**config.mk**
```make
export PLATFORM = asap7
export DESIGN_NAME = bg_rom_arbiter
export DESIGN_NICKNAME = d
export VERILOG_FILES = /design/src/rtl/bg_rom_arbiter.sv
export SDC_FILE = /design/constraint.sdc
export NUM_CORES = 1
export LEC_CHECK = 0
export ABC_CLOCK_PERIOD_IN_PS = 650
export BUFFER_PORTS_ARGS = -buffer_cell BUFx2_ASAP7_75t_R
export CAP_MARGIN = 10
export CORE_MARGIN = 0.75
export CORE_UTILIZATION = 55
export CORNER = WC
export DETAILED_ROUTE_END_ITERATION = 10
export GPL_TIMING_DRIVEN = 0
export PLACE_DENSITY = 0.94
export SLEW_MARGIN = 20
export SYNTH_ARGS = -nofsm -noshare
export SYNTH_HDL_FRONTEND = slang
export SYNTH_SLANG_ARGS = --single-unit
```
**constraint.sdc**
```tcl
# times in ps, capacitances in fF
create_clock -name clk -period 650 [get_ports clk]
set_clock_uncertainty 15 [all_clocks]
set_input_delay 130 -clock clk [delete_from_list [all_inputs] [get_ports clk]]
set_output_delay 130 -clock clk [all_outputs]
set_load 0.5 [all_outputs]
```
**src/rtl/bg_rom_arbiter.sv**
```systemverilog
// bg_rom_arbiter
//   Two-port pipelined arbiter in front of the single combinational-read background ROM.
//   Port 0 (VGA pixel fetch) has fixed priority over port 1 (auxiliary reader).
//   Stage A registers the winning address onto rom_addr and pulses that port's gnt.
//   Stage B captures rom_data one edge later and returns it with an rvalid pulse.
//   Addresses >= DEPTH are still granted. They leave rom_addr untouched and return
//   zero data with the port's oob strobe.
//
// Optional feature: define BG_ARB_STARVE_GUARD_EN to force-grant port 1 after MAX_WAIT
//   consecutive denied cycles. Without it, priority is strictly fixed and no wait
//   counter exists.
//
// Ports
//   clk, rst_n              clock, asynchronous active-low reset
//   req0/addr0              port 0 request and address (held while req0 is high)
//   gnt0                    one-cycle pulse: port 0 address accepted
//   rvalid0/rdata0/oob0     port 0 return strobe, data (held between pulses), out-of-range
//   req1/addr1/gnt1/rvalid1/rdata1/oob1  same for port 1
//   rom_addr                registered ROM address
//   rom_data                combinational ROM output for rom_addr
module bg_rom_arbiter #(
  parameter int unsigned ADDR_W   = 19,
  parameter int unsigned DATA_W   = 12,
  parameter int unsigned DEPTH    = 307200,
  parameter int unsigned MAX_WAIT = 8
) (
  input  logic              clk,
  input  logic              rst_n,
  input  logic              req0,
  input  logic [ADDR_W-1:0] addr0,
  output logic              gnt0,
  output logic              rvalid0,
  output logic [DATA_W-1:0] rdata0,
  output logic              oob0,
  input  logic              req1,
  input  logic [ADDR_W-1:0] addr1,
  output logic              gnt1,
  output logic              rvalid1,
  output logic [DATA_W-1:0] rdata1,
  output logic              oob1,
  output logic [ADDR_W-1:0] rom_addr,
  input  logic [DATA_W-1:0] rom_data
);

  localparam logic [ADDR_W-1:0] DepthLim = ADDR_W'(DEPTH);

  // Arbitration
  logic win0, win1;

`ifdef BG_ARB_STARVE_GUARD_EN
  localparam int unsigned WaitW = $clog2(MAX_WAIT + 1);

  logic [WaitW-1:0] wait_q, wait_d;
  logic             force1;

  assign force1 = req1 && (wait_q == WaitW'(MAX_WAIT));

  always_comb begin
    win1 = req1 && (!req0 || force1);
    win0 = req0 && !win1;
  end

  // Counts consecutive denied cycles of port 1; any gap in req1 restarts the count.
  always_comb begin
    wait_d = wait_q;
    if (!req1 || win1) begin
      wait_d = '0;
    end else if (wait_q != WaitW'(MAX_WAIT)) begin
      wait_d = wait_q + WaitW'(1);
    end
  end

  always_ff @(posedge clk or negedge rst_n) begin
    if (!rst_n) begin
      wait_q <= '0;
    end else begin
      wait_q <= wait_d;
    end
  end
`else
  logic unused_max_wait;
  assign unused_max_wait = ^MAX_WAIT;

  always_comb begin
    win0 = req0;
    win1 = req1 && !req0;
  end
`endif

  // Stage A: issue
  logic              any_win;
  logic [ADDR_W-1:0] sel_addr;
  logic              sel_oob;

  logic              a_valid_q, a_valid_d;
  logic              a_port_q, a_port_d;  // 0 = port 0, 1 = port 1
  logic              a_oob_q, a_oob_d;
  logic [ADDR_W-1:0] rom_addr_q, rom_addr_d;
  logic              gnt0_q, gnt0_d;
  logic              gnt1_q, gnt1_d;

  always_comb begin
    any_win    = win0 || win1;
    sel_addr   = win1 ? addr1 : addr0;
    sel_oob    = sel_addr >= DepthLim;
    a_valid_d  = any_win;
    a_port_d   = win1;
    a_oob_d    = any_win && sel_oob;
    gnt0_d     = win0;
    gnt1_d     = win1;
    rom_addr_d = rom_addr_q;
    // Out-of-range reads never reach the ROM bus.
    if (any_win && !sel_oob) begin
      rom_addr_d = sel_addr;
    end
  end

  always_ff @(posedge clk or negedge rst_n) begin
    if (!rst_n) begin
      a_valid_q  <= 1'b0;
      a_port_q   <= 1'b0;
      a_oob_q    <= 1'b0;
      rom_addr_q <= '0;
      gnt0_q     <= 1'b0;
      gnt1_q     <= 1'b0;
    end else begin
      a_valid_q  <= a_valid_d;
      a_port_q   <= a_port_d;
      a_oob_q    <= a_oob_d;
      rom_addr_q <= rom_addr_d;
      gnt0_q     <= gnt0_d;
      gnt1_q     <= gnt1_d;
    end
  end

  // Stage B: return
  logic [DATA_W-1:0] ret_data;
  logic              rvalid0_q, rvalid0_d;
  logic              rvalid1_q, rvalid1_d;
  logic              oob0_q, oob0_d;
  logic              oob1_q, oob1_d;
  logic [DATA_W-1:0] rdata0_q, rdata0_d;
  logic [DATA_W-1:0] rdata1_q, rdata1_d;

  always_comb begin
    ret_data  = a_oob_q ? '0 : rom_data;
    rvalid0_d = a_valid_q && !a_port_q;
    rvalid1_d = a_valid_q && a_port_q;
    oob0_d    = rvalid0_d && a_oob_q;
    oob1_d    = rvalid1_d && a_oob_q;
    rdata0_d  = rvalid0_d ? ret_data : rdata0_q;
    rdata1_d  = rvalid1_d ? ret_data : rdata1_q;
  end

  always_ff @(posedge clk or negedge rst_n) begin
    if (!rst_n) begin
      rvalid0_q <= 1'b0;
      rvalid1_q <= 1'b0;
      oob0_q    <= 1'b0;
      oob1_q    <= 1'b0;
      rdata0_q  <= '0;
      rdata1_q  <= '0;
    end else begin
      rvalid0_q <= rvalid0_d;
      rvalid1_q <= rvalid1_d;
      oob0_q    <= oob0_d;
      oob1_q    <= oob1_d;
      rdata0_q  <= rdata0_d;
      rdata1_q  <= rdata1_d;
    end
  end

  assign gnt0     = gnt0_q;
  assign gnt1     = gnt1_q;
  assign rvalid0  = rvalid0_q;
  assign rvalid1  = rvalid1_q;
  assign oob0     = oob0_q;
  assign oob1     = oob1_q;
  assign rdata0   = rdata0_q;
  assign rdata1   = rdata1_q;
  assign rom_addr = rom_addr_q;

endmodule

```
### Word level (Yosys, flattened, before mapping)

Cells that the tools add are included.
Widths: inputs -> output; s select.

* flip-flop bits (word level): 51

* $lt $le $gt $ge: 1
* reductions and logical operators: 11
* muxes and demuxes: 2

Operator list (count)
* $ge 19x19->1 const B: 1
* $mux 19: 1
* $mux 12: 1
* $logic_and 1x1->1: 7
* $logic_not 1->1: 3
* $logic_or 1x1->1: 1

### Depth between registers and ports, before layout

Gate-level depths: netlist of the first run.

* depth after elaboration: 6
* depth in mapped cells: 9
* gate-level depth less buffers: 7

### Worst setup path before layout of the first run

Ideal clock, no wire load.

* path kind: input to register
* from: in req0
* to: reg rom_addr_q[10], in the netlist rom_addr[10]
* data arrival time: 425.1 ps
* stages: 8
* setup slack: 175.8 ps
* buffers on the path: 3
* cell sequence: INVx2 -> BUFx2 -> AND4x1 -> AO21x1 -> AO221x1 -> BUFx6f -> BUFx3 -> OA21x2

* cells in the longest elaborated chain, start to end: 6
* elaborated cells on any way between the ends: 7

RTL lines
* start: declaration: RTL line 29 `input logic req0,`
* $logic_not 1->1: RTL line 86 `win1 = req1 && !req0;`
* $logic_and 1x1->1: RTL line 86
* $mux 19: RTL line 104 `sel_addr = win1 ? addr1 : addr0;`
* $ge 19x19->1: RTL line 105 `sel_oob = sel_addr >= DepthLim;`
* $logic_not 1->1: RTL line 113 `if (any_win && !sel_oob) begin`
* $logic_and 1x1->1: RTL line 113
* end signal: assignment: RTL line 130 `rom_addr_q <= rom_addr_d;`
* end: declaration: RTL line 98 `logic [ADDR_W-1:0] rom_addr_q, rom_addr_d;`

Parallel ways exist; a longest one is shown, timed or not.
A chain may end at the register's enable or synchronous reset.

### Worst setup path in the final report of the first run

* from: in req0
* to: reg rom_addr_q[14], in the netlist rom_addr[14]

The elaborated chain is that of the path after synthesis.

==> key figures, run 1 <==
Status
  • Status: finished, final reports clean

Setup path
  • CP top delay family: buffers and inverters
  • Crit-path cells: BUFx2 > INVx2 > BUFx2 > AND4x1 > AO21x1 > AO221x1 > BUFx6f > BUFx3 > OA21x2
  • CP peak stage delay: 53 ps
  • Worst Reg-to-Reg Cells: 4
  • Required @ worst endpoint: 691 ps
  • CP Max Fanout: 10
  • CP Capture Type: register
  • Crit path top cell by count: BUFx2
  • Worst R2R End: rdata1[5]
  • Worst setup SP type: primary input
  • Register-to-register setup slack: 287 ps
  • Crit. path cell count: 9
  • Buffers & Inverters on Critical Path: 5
  • Critical path arrival: ~500 ps
  • FF-to-FF Start: gnt1
  • CP max stage cell: BUFx2
  • Critical path type: in2reg

Power
  • Leak: 467 nW
  • PD cells: 3650 nW/um^2
  • VDD IR max: 0.00116 V

Finish
  • Synthesis-to-finish area growth: 34.3%
  • Share of cells above drive strength 1: 0.393
  • Area used by multi-input combinational logic: 14.3 sq um
  • Ant. Diodes: 0
  • FF+latch area: between 15 and 20 sq um
  • # fillers: 373
  • Nets: 493

Yosys
  • Simple-gate portion of the synthesized area: 0.211
  • Adder-cell share of the synthesized area: 0
  • Main combinational cell family by area after synthesis: simple AND/OR/NAND/NOR gates
  • Yosys reg bits: 51
  • Syn avg cell area: 0.135 sq um
  • Ranking of synthesized cells by area: DFFASRHQNx1 52%, AO21x1 10%, INVx1 6.1%
  • Cell accounting for the most synthesized area: DFFASRHQNx1
  • YS warnings: 1
  • Compound-Gate Fraction of Synth Area: 0.171
  • Yosys top cell area share: 0.515
  • Cell Area, Synth: 37.5 sq um
  • Sequential fraction of the synthesis area: 0.515
  • Post-synth cell types: 23
  • Post-synthesis xor/xnor area fraction: 0
  • Cells after Synth: 278

STA
  • Final Hold Viols: 0
  • Worst-Margin Slew: 112 ps
  • Fin crit share: 0.710
  • Setup TNS: 0 ps
  • Pins Over Slew Limit: 0
  • Worst hold margin: ~14 ps
  • Worst setup margin: 189 ps
  • Final setup vio count: 0
  • RSZ-0062 raised after global routing: no
  • Final min period: 461 ps
  • Maximum clock frequency: 2170 MHz
  • Slew Limit Headroom: 0.650

Placement
  • Port bufs: between 100 and 150
  • GPL Wtd Cong: 0.550
  • Pre-CTS setup slack: 99.9 ps
  • Hpwl dp: roughly 600 um

Clock tree
  • Post-cts sizing count: 0
  • CTS tree: built
  • Clock sinks: 51
  • Clock root buffer: BUFx2
  • H-tree depth: 2
  • Clock-pin slew on the worst setup and hold paths: 66 ps
  • Postcts setup bufs: 0
  • Worst skew pair latency: roughly 82 ps
  • Max clock buf depth: 2
  • CTS Buf Count: 5
  • Post-CTS Hold Fix Bufs: 0

Route
  • TritonRoute pass-1 iters: 3
  • Antenna viol nets, final: 0
  • Vias: 2847
  • Drt total wl: 729 um
  • Vias per cell: 5.69
  • DRC Markers: 0
  • Iter 0 DRT Violations: 41
  • WL per Instance: 1.46 um

Global route
  • M2 usage: 0.202
  • First-pass GRT wire length: about 1200 um
  • Grt M4 use: 0.0359
  • Total grt overflow: 0
  • Grt M3 use: 0.200
  • Number of global-route vias before repair: 2811
  • Most Used Layer, Global Route: M2
  • Pin count of the biggest net entering global routing: 22
  • Gr usage total: 0.0967

Hold path
  • Worst min-delay path class: in2async

Floorplanning
  • Die Y: 9.76 um
  • # rows: 30
  • Initial Util: 0.564
  • Chip width: 9.76 um
  • Core ar.: 66.5 sq um
  • I/O pins: 103
  • Die ar.: 95.2 sq um

Run
  • Max_cap viols: 0
[per-stage QoR]
stage	cells	total power [mW]	instance area, sq um	util
6_report	500	0.184	50.4	0.758
4_1_cts	500	0.185	50.4	0.758
2_1_floorplan	328	0.119	39.7	-
3_3_place_gp	490	0.141	48.9	0.735
3_5_place_dp	492	0.143	49.4	0.743
5_1_grt	500	0.190	50.4	0.758
[registers in the layout, indices dropped and copies added (netlist names)]
name       flops
oob0           1
rom_addr      19
oob1           1
gnt1           1
rvalid1        1
rdata1        12
rdata0        12
gnt0           1
a_valid_q      1
rvalid0        1
a_oob_q        1
[placed cells by master (no fill, tap or decap), drive strengths merged, types with 2 or more instances in the layout]
master	netlist	layout
TIEHI	1	51
AO21	43	43
AND3	20	20
NOR2	25	25
OA21	21	21
AND4	2	2
BUF	15	127
AND2	15	15
OR2	4	4
NAND2	20	20
OR4	2	2
INV	55	55
DFFASRHQN	51	51
[cells by family after synthesis]
family | count (synthesis)
other cells | 1
buf+inv | 70
flops | 51
simple gates | 89
compound gates | 67
[layout make-up]
type                    count  area share
flip-flops and latches     51       0.384
multi-input cells         156       0.284
repair buffers            104       0.158
inverters                  55      0.0489
tie cells                  51      0.0443
well taps                  60      0.0347
plain buffers              15      0.0272
clock buffers               8      0.0194
[layer usage]
metal  routed length, um  part of all wire
M2                   262              0.36
M3                   368              0.50
M4                    68             0.093
M5                    29             0.040
M6                     0                 0
M7                     0                 0
[worst max path at each step]
stage	startpoint	slack (ps)	to
finish	req0	189	rom_addr[14]
CTS	req0	193	rom_addr[7]
global route	req0	186	rom_addr[14]
detailed placement	req0	100	rom_addr[7]
floorplan	req0	176	rom_addr[10]
global placement	req0	107	rom_addr[6]
[cell usage after synthesis]
| cell type | count |
|---|---|
| AND2x2 | 15 |
| AND3x1 | 20 |
| AND4x1 | 2 |
| AO21x1 | 43 |
| AO221x1 | 1 |
| BUFx12f | 1 |
| BUFx2 | 12 |
| BUFx3 | 1 |
| BUFx6f | 1 |
| DFFASRHQNx1 | 51 |
| INVx1 | 52 |
| INVx2 | 2 |
| INVx3 | 1 |
| NAND2x1 | 19 |
| NAND2x2 | 1 |
| NOR2x1 | 25 |
| OA211x2 | 1 |
| OA21x2 | 21 |
| OA221x2 | 1 |
| OR2x2 | 4 |
| OR3x1 | 1 |
| OR4x1 | 2 |
| TIEHIx1 | 1 |
[where the power goes]
part	switching (mW)	total, mW	internal [mW]	leakage (nW)
combinational	0.0246	0.0584	0.0335	328
sequential	0.00830	0.0821	0.0737	121
clock	0.0216	0.0431	0.0214	17.4
total	0.0545	0.184	0.129	467
Note: power is estimated with default switching activity, not from simulation.
==> inputs of run 2 (changes only) <==
--- a/config.mk
+++ b/config.mk
@@ -5,15 +5,15 @@
 export SDC_FILE = /design/constraint.sdc
 export NUM_CORES = 1
 export LEC_CHECK = 0
-export ABC_CLOCK_PERIOD_IN_PS = 650
+export ABC_CLOCK_PERIOD_IN_PS = 430
 export BUFFER_PORTS_ARGS = -buffer_cell BUFx2_ASAP7_75t_R
 export CAP_MARGIN = 10
 export CORE_MARGIN = 0.75
-export CORE_UTILIZATION = 55
+export CORE_UTILIZATION = 51
 export CORNER = WC
 export DETAILED_ROUTE_END_ITERATION = 10
 export GPL_TIMING_DRIVEN = 0
-export PLACE_DENSITY = 0.94
+export PLACE_DENSITY = 0.88
 export SLEW_MARGIN = 20
 export SYNTH_ARGS = -nofsm -noshare
 export SYNTH_HDL_FRONTEND = slang
==> constraint.sdc (replaced) <==
# times in ps, capacitances in fF
create_clock -name clk -period 430 [get_ports clk]
set_clock_uncertainty 15 [all_clocks]
set_input_delay 86 -clock clk [delete_from_list [all_inputs] [get_ports clk]]
set_output_delay 86 -clock clk [all_outputs]
set_load 0.5 [all_outputs]
==> run 2 against run 1 <==
  * Sequential power increased by 51%
  * Routed wire length unchanged
  * Critical path type unchanged
  * Final cell count increased by 1.0%
  * Via count decreased by 0.18%
  * Critical path depth increased by 1
  * Core utilization decreased by 4.9 points
  * First-iteration DRC count increased by 29%
  * Global-route usage decreased by 0.44 points
  * Non-clock buffer count increased by 3
==> key figures, run 2 (synthesis gave the netlist of run 1 again) <==
Status
  • Status: finished, final reports clean (unchanged)

Global route
  • Number of global-route vias before repair: 2854 (was 2811)
  • Total grt overflow: 0 (unchanged)
  • First-pass GRT wire length: 1210 um (was 1220 um)
  • Pin count of the biggest net entering global routing: 26 (was 22)
  • Gr usage total: 0.0924 (was 0.0967)

Setup path
  • CP peak stage delay: 56 ps (was 53 ps)
  • CP Capture Type: register (unchanged)
  • CP top delay family: buffers and inverters (unchanged)
  • Critical path origin: req0 (unchanged)
  • Critical path arrival: 450 ps (was 502 ps)
  • CP Max Fanout: 10 (unchanged)
  • CP max stage cell: AO221x1 (was BUFx2)
  • Required @ worst endpoint: 472 ps (was 691 ps)
  • Critical path type: in2reg (unchanged)
  • Buffers & Inverters on Critical Path: 5 (unchanged)
  • Worst setup SP type: primary input (unchanged)
  • Crit-path cells: BUFx2 > INVx2 > NAND2x2 > INVx3 > OA221x2 > AO221x1 > BUFx6f > BUFx12f > NAND2x1 > OA21x2 (was BUFx2 > INVx2 > BUFx2 > AND4x1 > AO21x1 > AO221x1 > BUFx6f > BUFx3 > OA21x2)
  • FF-to-FF Start: gnt1 (unchanged)

Clock tree
  • Postcts setup bufs: 0 (unchanged)
  • CTS Buf Count: 5 (unchanged)
  • Clock sinks: 51 (unchanged)
  • H-tree depth: 2 (unchanged)
  • Worst skew pair latency: 83 ps (was 82 ps)
  • Post-cts sizing count: 0 (unchanged)
  • CTS tree: built (unchanged)
  • Clock root buffer: BUFx2 (unchanged)
  • Clock-pin slew on the worst setup and hold paths: 67 ps (was 66 ps)
  • Max clock buf depth: 2 (unchanged)

Route
  • M4 routed WL: 85 um (was 68 um)
  • Iter 0 DRT Violations: 53 (was 41)
  • Wire length on M2: 258 um (was 262 um)
  • Vias per cell: 5.63 (was 5.69)
  • Routed M3 length: 360 um (was 368 um)
  • WL per Instance: 1.44 um (was 1.46 um)
  • Vias: 2842 (was 2847)
  • TritonRoute pass-1 iters: 4 (was 3)
  • DRC Markers: 0 (unchanged)
  • Drt total wl: 729 um (unchanged)
  • Antenna viol nets, final: 0 (unchanged)

Hold path
  • Worst min-delay path class: in2async (unchanged)

STA
  • Final setup vio count: 0 (unchanged)
  • Slew Limit Headroom: 0.654 (was 0.650)
  • Worst-Margin Slew: 111 ps (was 112 ps)
  • Final min period: 408 ps
  • Final Hold Viols: 0 (unchanged)
  • Worst hold margin: 13.4 ps (was 14.4 ps)
  • Worst setup margin: 22.0 ps (was 189 ps)
  • Fin crit share: 0.949
  • Pins Over Slew Limit: 0 (unchanged)
  • Maximum clock frequency: between 2000 and 2500 MHz
  • RSZ-0062 raised after global routing: no (unchanged)

Finish
  • Synthesis-to-finish area growth: 34.8% (was 34.3%)
  • Ant. Diodes: 0 (unchanged)
  • Max FFs per register: 19 (unchanged)
  • Share of cells above drive strength 1: 0.397 (was 0.393)
  • Commonest non-fill, non-tap cell in the layout: BUFx2 (unchanged)
  • # fillers: 410 (was 373)
  • Nets: 496 (was 493)
  • Finished layout cell area: 50.6 sq um (was 50.4 sq um)
  • Finished Core Util: 0.708 (was 0.758)
  • Most frequent cells in the layout: 120 x BUFx2, 52 x INVx1, 51 x DFFASRHQNx1, 51 x TIEHIx1, 43 x AO21x1 (was 118 x BUFx2, 52 x INVx1, 51 x DFFASRHQNx1, 51 x TIEHIx1, 43 x AO21x1)

Floorplanning
  • I/O pins: 103 (unchanged)
  • # rows: 31 (was 30)
  • Chip width: 10.1 um (was 9.76 um)
  • Die ar.: 102 sq um (was 95.2 sq um)
  • Core ar.: 71.4 sq um (was 66.5 sq um)
  • Die Y: 10.1 um (was 9.76 um)
  • Initial Util: 0.525 (was 0.564)

Placement
  • GPL Wtd Cong: 0.577 (was 0.550)
  • DP Area: 49.6 sq um (was 49.4 sq um)
  • Hpwl dp: 598 um (about the same)
  • Pre-CTS setup slack: -70.3 ps (was 99.9 ps)
  • Port bufs: 102 (unchanged)

Power
  • Post-route total power: 269 uW (was 184 uW)
  • Leak: 467 nW (about the same)
  • VDD IR max: 0.00148 V (was 0.00116 V)
  • PD cells: 5310 nW/um^2 (was 3650 nW/um^2)

Run
  • Max_cap viols: 0 (unchanged)
run 2: repair_timing:
| action | CTS | global route |
|---|---|---|
| hold buffers | 3 | 0 |
| setup endpoints to repair | 0 | 0 |
| endpoints found under the hold margin | 28 | 0 |
run 2: routing by layer:
metal | up-vias | share of wire | global-route usage
M7 | - | 0 | 0
M6 | 0 | 0 | 0
M5 | 0 | 0.034 | 0.0237
M4 | 40 | 0.12 | 0.0378
M3 | 190 | 0.49 | 0.198
M2 | 1472 | 0.35 | 0.190
M1 | 1140 | - | -
run 2: power by group:
group          internal [mW]  total [mW]  switching, mW  leakage, nW
Sequential             0.111       0.124         0.0125          121
Clock                 0.0227      0.0559         0.0332         12.7
Combinational         0.0512      0.0887         0.0372          334
run 2: worst register-to-register path, stage by stage, from the launching register on:
cell and delay (ps):
DFFASRHQNx1 127, NOR2x1 70, BUFx2 82, AO21x1 41
run 2: area by class of cell:
type	instances	area [sq um]	area share
well taps	62	1.81	0.0357
clock buffers	7	0.714	0.0141
clock inverters	1	0.0875	0.00173
repair buffers	107	8.25	0.163
flip-flops and latches	51	19.3	0.382
multi-input cells	156	14.3	0.283
plain buffers	15	1.39	0.0274
tie cells	51	2.23	0.0441
inverters	55	2.46	0.0487
run 2: through the flow:
stage | TNS, ps | cells
after floorplan | 0 | 328
after global placement | -947 | 492
after detailed placement | -1080 | 494
after CTS | 0 | 505
after global routing | 0 | 505
final | 0 | 505
run 2: worst paths after layout:
check | slack, ps | endpoint | cells after the start
max | 22 | rom_addr[11] | 10
min | 13 | rdata1[7] | 3
max reg2reg | 70 | rdata1[11] | 3
min reg2reg | 84 | oob1 | 2
max in group asynchronous | 313 | rom_addr[3] | 4
min in group clk | 17 | gnt0 | 2
==> inputs of run 3 (changes only) <==
--- a/config.mk
+++ b/config.mk
@@ -9,11 +9,11 @@
 export BUFFER_PORTS_ARGS = -buffer_cell BUFx2_ASAP7_75t_R
 export CAP_MARGIN = 10
 export CORE_MARGIN = 0.75
-export CORE_UTILIZATION = 51
+export CORE_UTILIZATION = 35
 export CORNER = WC
 export DETAILED_ROUTE_END_ITERATION = 10
 export GPL_TIMING_DRIVEN = 0
-export PLACE_DENSITY = 0.88
+export PLACE_DENSITY = 0.67
 export SLEW_MARGIN = 20
 export SYNTH_ARGS = -nofsm -noshare
 export SYNTH_HDL_FRONTEND = slang
==> run 3 against run 2 <==
  * Worst hold slack worse by 1.4 ps
  * Final cell count increased by 2.8%
  * Worst setup slack got worse by 0.50 ps
  * Clock power is 3.8% higher
  * First-iteration DRC count is 11% higher
  * Total power is 0.65% higher
  * Maximum frequency fell by 0.12%
==> key figures, run 3 (synthesis gave the netlist of run 1 again) <==
Route
  • Vias: 2866 (was 2842)
  • Antenna viol nets, final: 0 (unchanged)
  • WL per Instance: 1.48 um (was 1.44 um)
  • DRC Markers: 0 (unchanged)
  • TritonRoute pass-1 iters: 4 (unchanged)
  • Iter 0 DRT Violations: 59 (was 53)
  • Vias per cell: 5.52 (was 5.63)
  • Drt total wl: 767 um (was 729 um)

Setup path
  • Register-to-register setup slack: 67 ps (was 70 ps)
  • Critical path arrival: 453 ps (was 450 ps)
  • Worst setup SP type: primary input (unchanged)
  • CP Capture Type: register (unchanged)
  • CP Max Fanout: 10 (unchanged)
  • Critical path type: in2reg (unchanged)
  • Required @ worst endpoint: 475 ps (was 472 ps)

Floorplanning
  • Chip width: 11.9 um (was 10.1 um)
  • I/O pins: 103 (unchanged)
  • # rows: 38 (was 31)
  • Die Y: 11.9 um (was 10.1 um)
  • Die ar.: 140 sq um (was 102 sq um)
  • Core ar.: 106 sq um (was 71.4 sq um)
  • Initial Util: 0.355 (was 0.525)

Global route
  • Pin count of the biggest net entering global routing: 22 (was 26)
  • Number of global-route vias before repair: 2819 (was 2854)
  • Gr usage total: 0.0689 (was 0.0924)
  • Total grt overflow: 0 (unchanged)
  • First-pass GRT wire length: 1250 um (was 1210 um)

Clock tree
  • Max clock buf depth: 2 (unchanged)
  • Post-cts sizing count: 0 (unchanged)
  • H-tree depth: 2 (unchanged)
  • Clock sinks: 51 (unchanged)
  • CTS tree: built (unchanged)
  • Clock-pin slew on the worst setup and hold paths: 70 ps (was 67 ps)
  • Worst skew pair latency: 86 ps (was 83 ps)
  • CTS Buf Count: 5 (unchanged)
  • Clock root buffer: BUFx2 (unchanged)

Finish
  • Share of cells above drive strength 1: 0.397 (unchanged)
  • Max FFs per register: 19 (unchanged)
  • Synthesis-to-finish area growth: 35.7% (was 34.8%)
  • Ant. Diodes: 0 (unchanged)
  • Finished Core Util: 0.481 (was 0.708)
  • Most frequent cells in the layout: 120 x BUFx2, 52 x INVx1, 51 x DFFASRHQNx1, 51 x TIEHIx1, 43 x AO21x1 (unchanged)
  • Nets: 496 (unchanged)
  • Commonest non-fill, non-tap cell in the layout: BUFx2 (unchanged)

Placement
  • Port bufs: 102 (unchanged)
  • Hpwl dp: 608 um (was 598 um)
  • GPL Wtd Cong: 0.511 (was 0.577)

Power
  • PD cells: 5310 nW/um^2 (about the same)
  • VDD IR max: 0.00181 V (was 0.00148 V)
  • Leak: 466 nW (was 467 nW)

STA
  • Setup TNS: 0 ps (unchanged)
  • RSZ-0062 raised after global routing: no (unchanged)
  • Final min period: 409 ps (was 408 ps)
  • Worst-Margin Slew: 111 ps (about the same)
  • Final setup vio count: 0 (unchanged)
  • Slew Limit Headroom: 0.655 (was 0.654)
  • Pins Over Slew Limit: 0 (unchanged)
  • Final Hold Viols: 0 (unchanged)
  • Maximum clock frequency: 2450 MHz (about the same)
  • Fin crit share: 0.950 (was 0.949)

Status
  • Status: finished, final reports clean (unchanged)

Hold path
  • Worst min-delay path class: in2reg (was in2async)

Run
  • Max_cap viols: 0 (unchanged)
## run 3: cell types whose count changed in the layout (fill, tap and decap cells not counted)
cell | before | now
BUFx10 | 0 | 1
BUFx12 | 0 | 1
BUFx16f | 1 | 0
BUFx8 | 2 | 1
INVx3 | 1 | 2
INVx4 | 1 | 0
## run 3: cell type report
| class | instances | area, sq um |
|---|---|---|
| clock inverter | 1 | 0.0729 |
| fill | 610 | 54.9 |
| buffer | 15 | 1.39 |
| tie | 51 | 2.23 |
| multi-input combinational | 156 | 14.3 |
| sequential | 51 | 19.3 |
| clock buffer | 7 | 0.744 |
| tap | 76 | 2.22 |
| inverter | 55 | 2.46 |
| timing repair buffer | 107 | 8.16 |
## run 3: report_power, final
part / switching (mW) / total, mW / internal [mW]
logic: 0.0370 / 0.0883 / 0.0510
registers: 0.0126 / 0.124 / 0.111
clock network: 0.0339 / 0.0580 / 0.0240
## run 3: final timing paths
kind                       depth (start not counted)   startpoint           end
hold / removal                                     2         req0          gnt0
setup / recovery                                  10         req0  rom_addr[11]
max in group asynchronous                          3        rst_n     rdata1[0]
min in group asynchronous                          3        rst_n     rdata0[2]
setup reg to reg                                   4         gnt1     rdata1[6]
hold reg to reg                                    2  rom_addr[4]   rom_addr[4]
## run 3: worst max-delay path, stage by stage
cell and delay, ps:
BUFx2 35, INVx2 28, NAND2x2 43, INVx3 20
OA221x2 52, AO221x1 55, BUFx6f 40, BUFx12f 34
NAND2x1 19, OA21x2 34
## run 3: stage by stage
step | power (mW) | hold slack (ps) | instance area [sq um] | setup WS (ps) | instances
2_1_floorplan | 0.180 | 42.8 | 39.7 | 4.69 | 328
3_3_place_gp | 0.214 | 87.9 | 49.4 | -68.1 | 506
3_5_place_dp | 0.216 | 77.7 | 49.9 | -70.5 | 508
4_1_cts | 0.273 | 8.07 | 50.9 | 28.5 | 519
5_1_grt | 0.282 | 2.93 | 50.9 | 20.7 | 519
6_report | 0.270 | 12.0 | 50.9 | 21.5 | 519
## run 3: what timing repair did
item	4_1_cts	5_1_grt
endpoints found under the hold margin	13	0
setup buffers	0	0
hold buffers	3	0
## run 3: per-layer routing
metal  wire, um  part of all wire  vias up  track usage
M1            -                 -     1140            -
M2          302              0.39     1511        0.150
M3          357              0.47      168        0.135
M4           74             0.096       47       0.0305
M5           33             0.043        0       0.0238
M6            0                 0        0            0
M7            0                 0        -            0
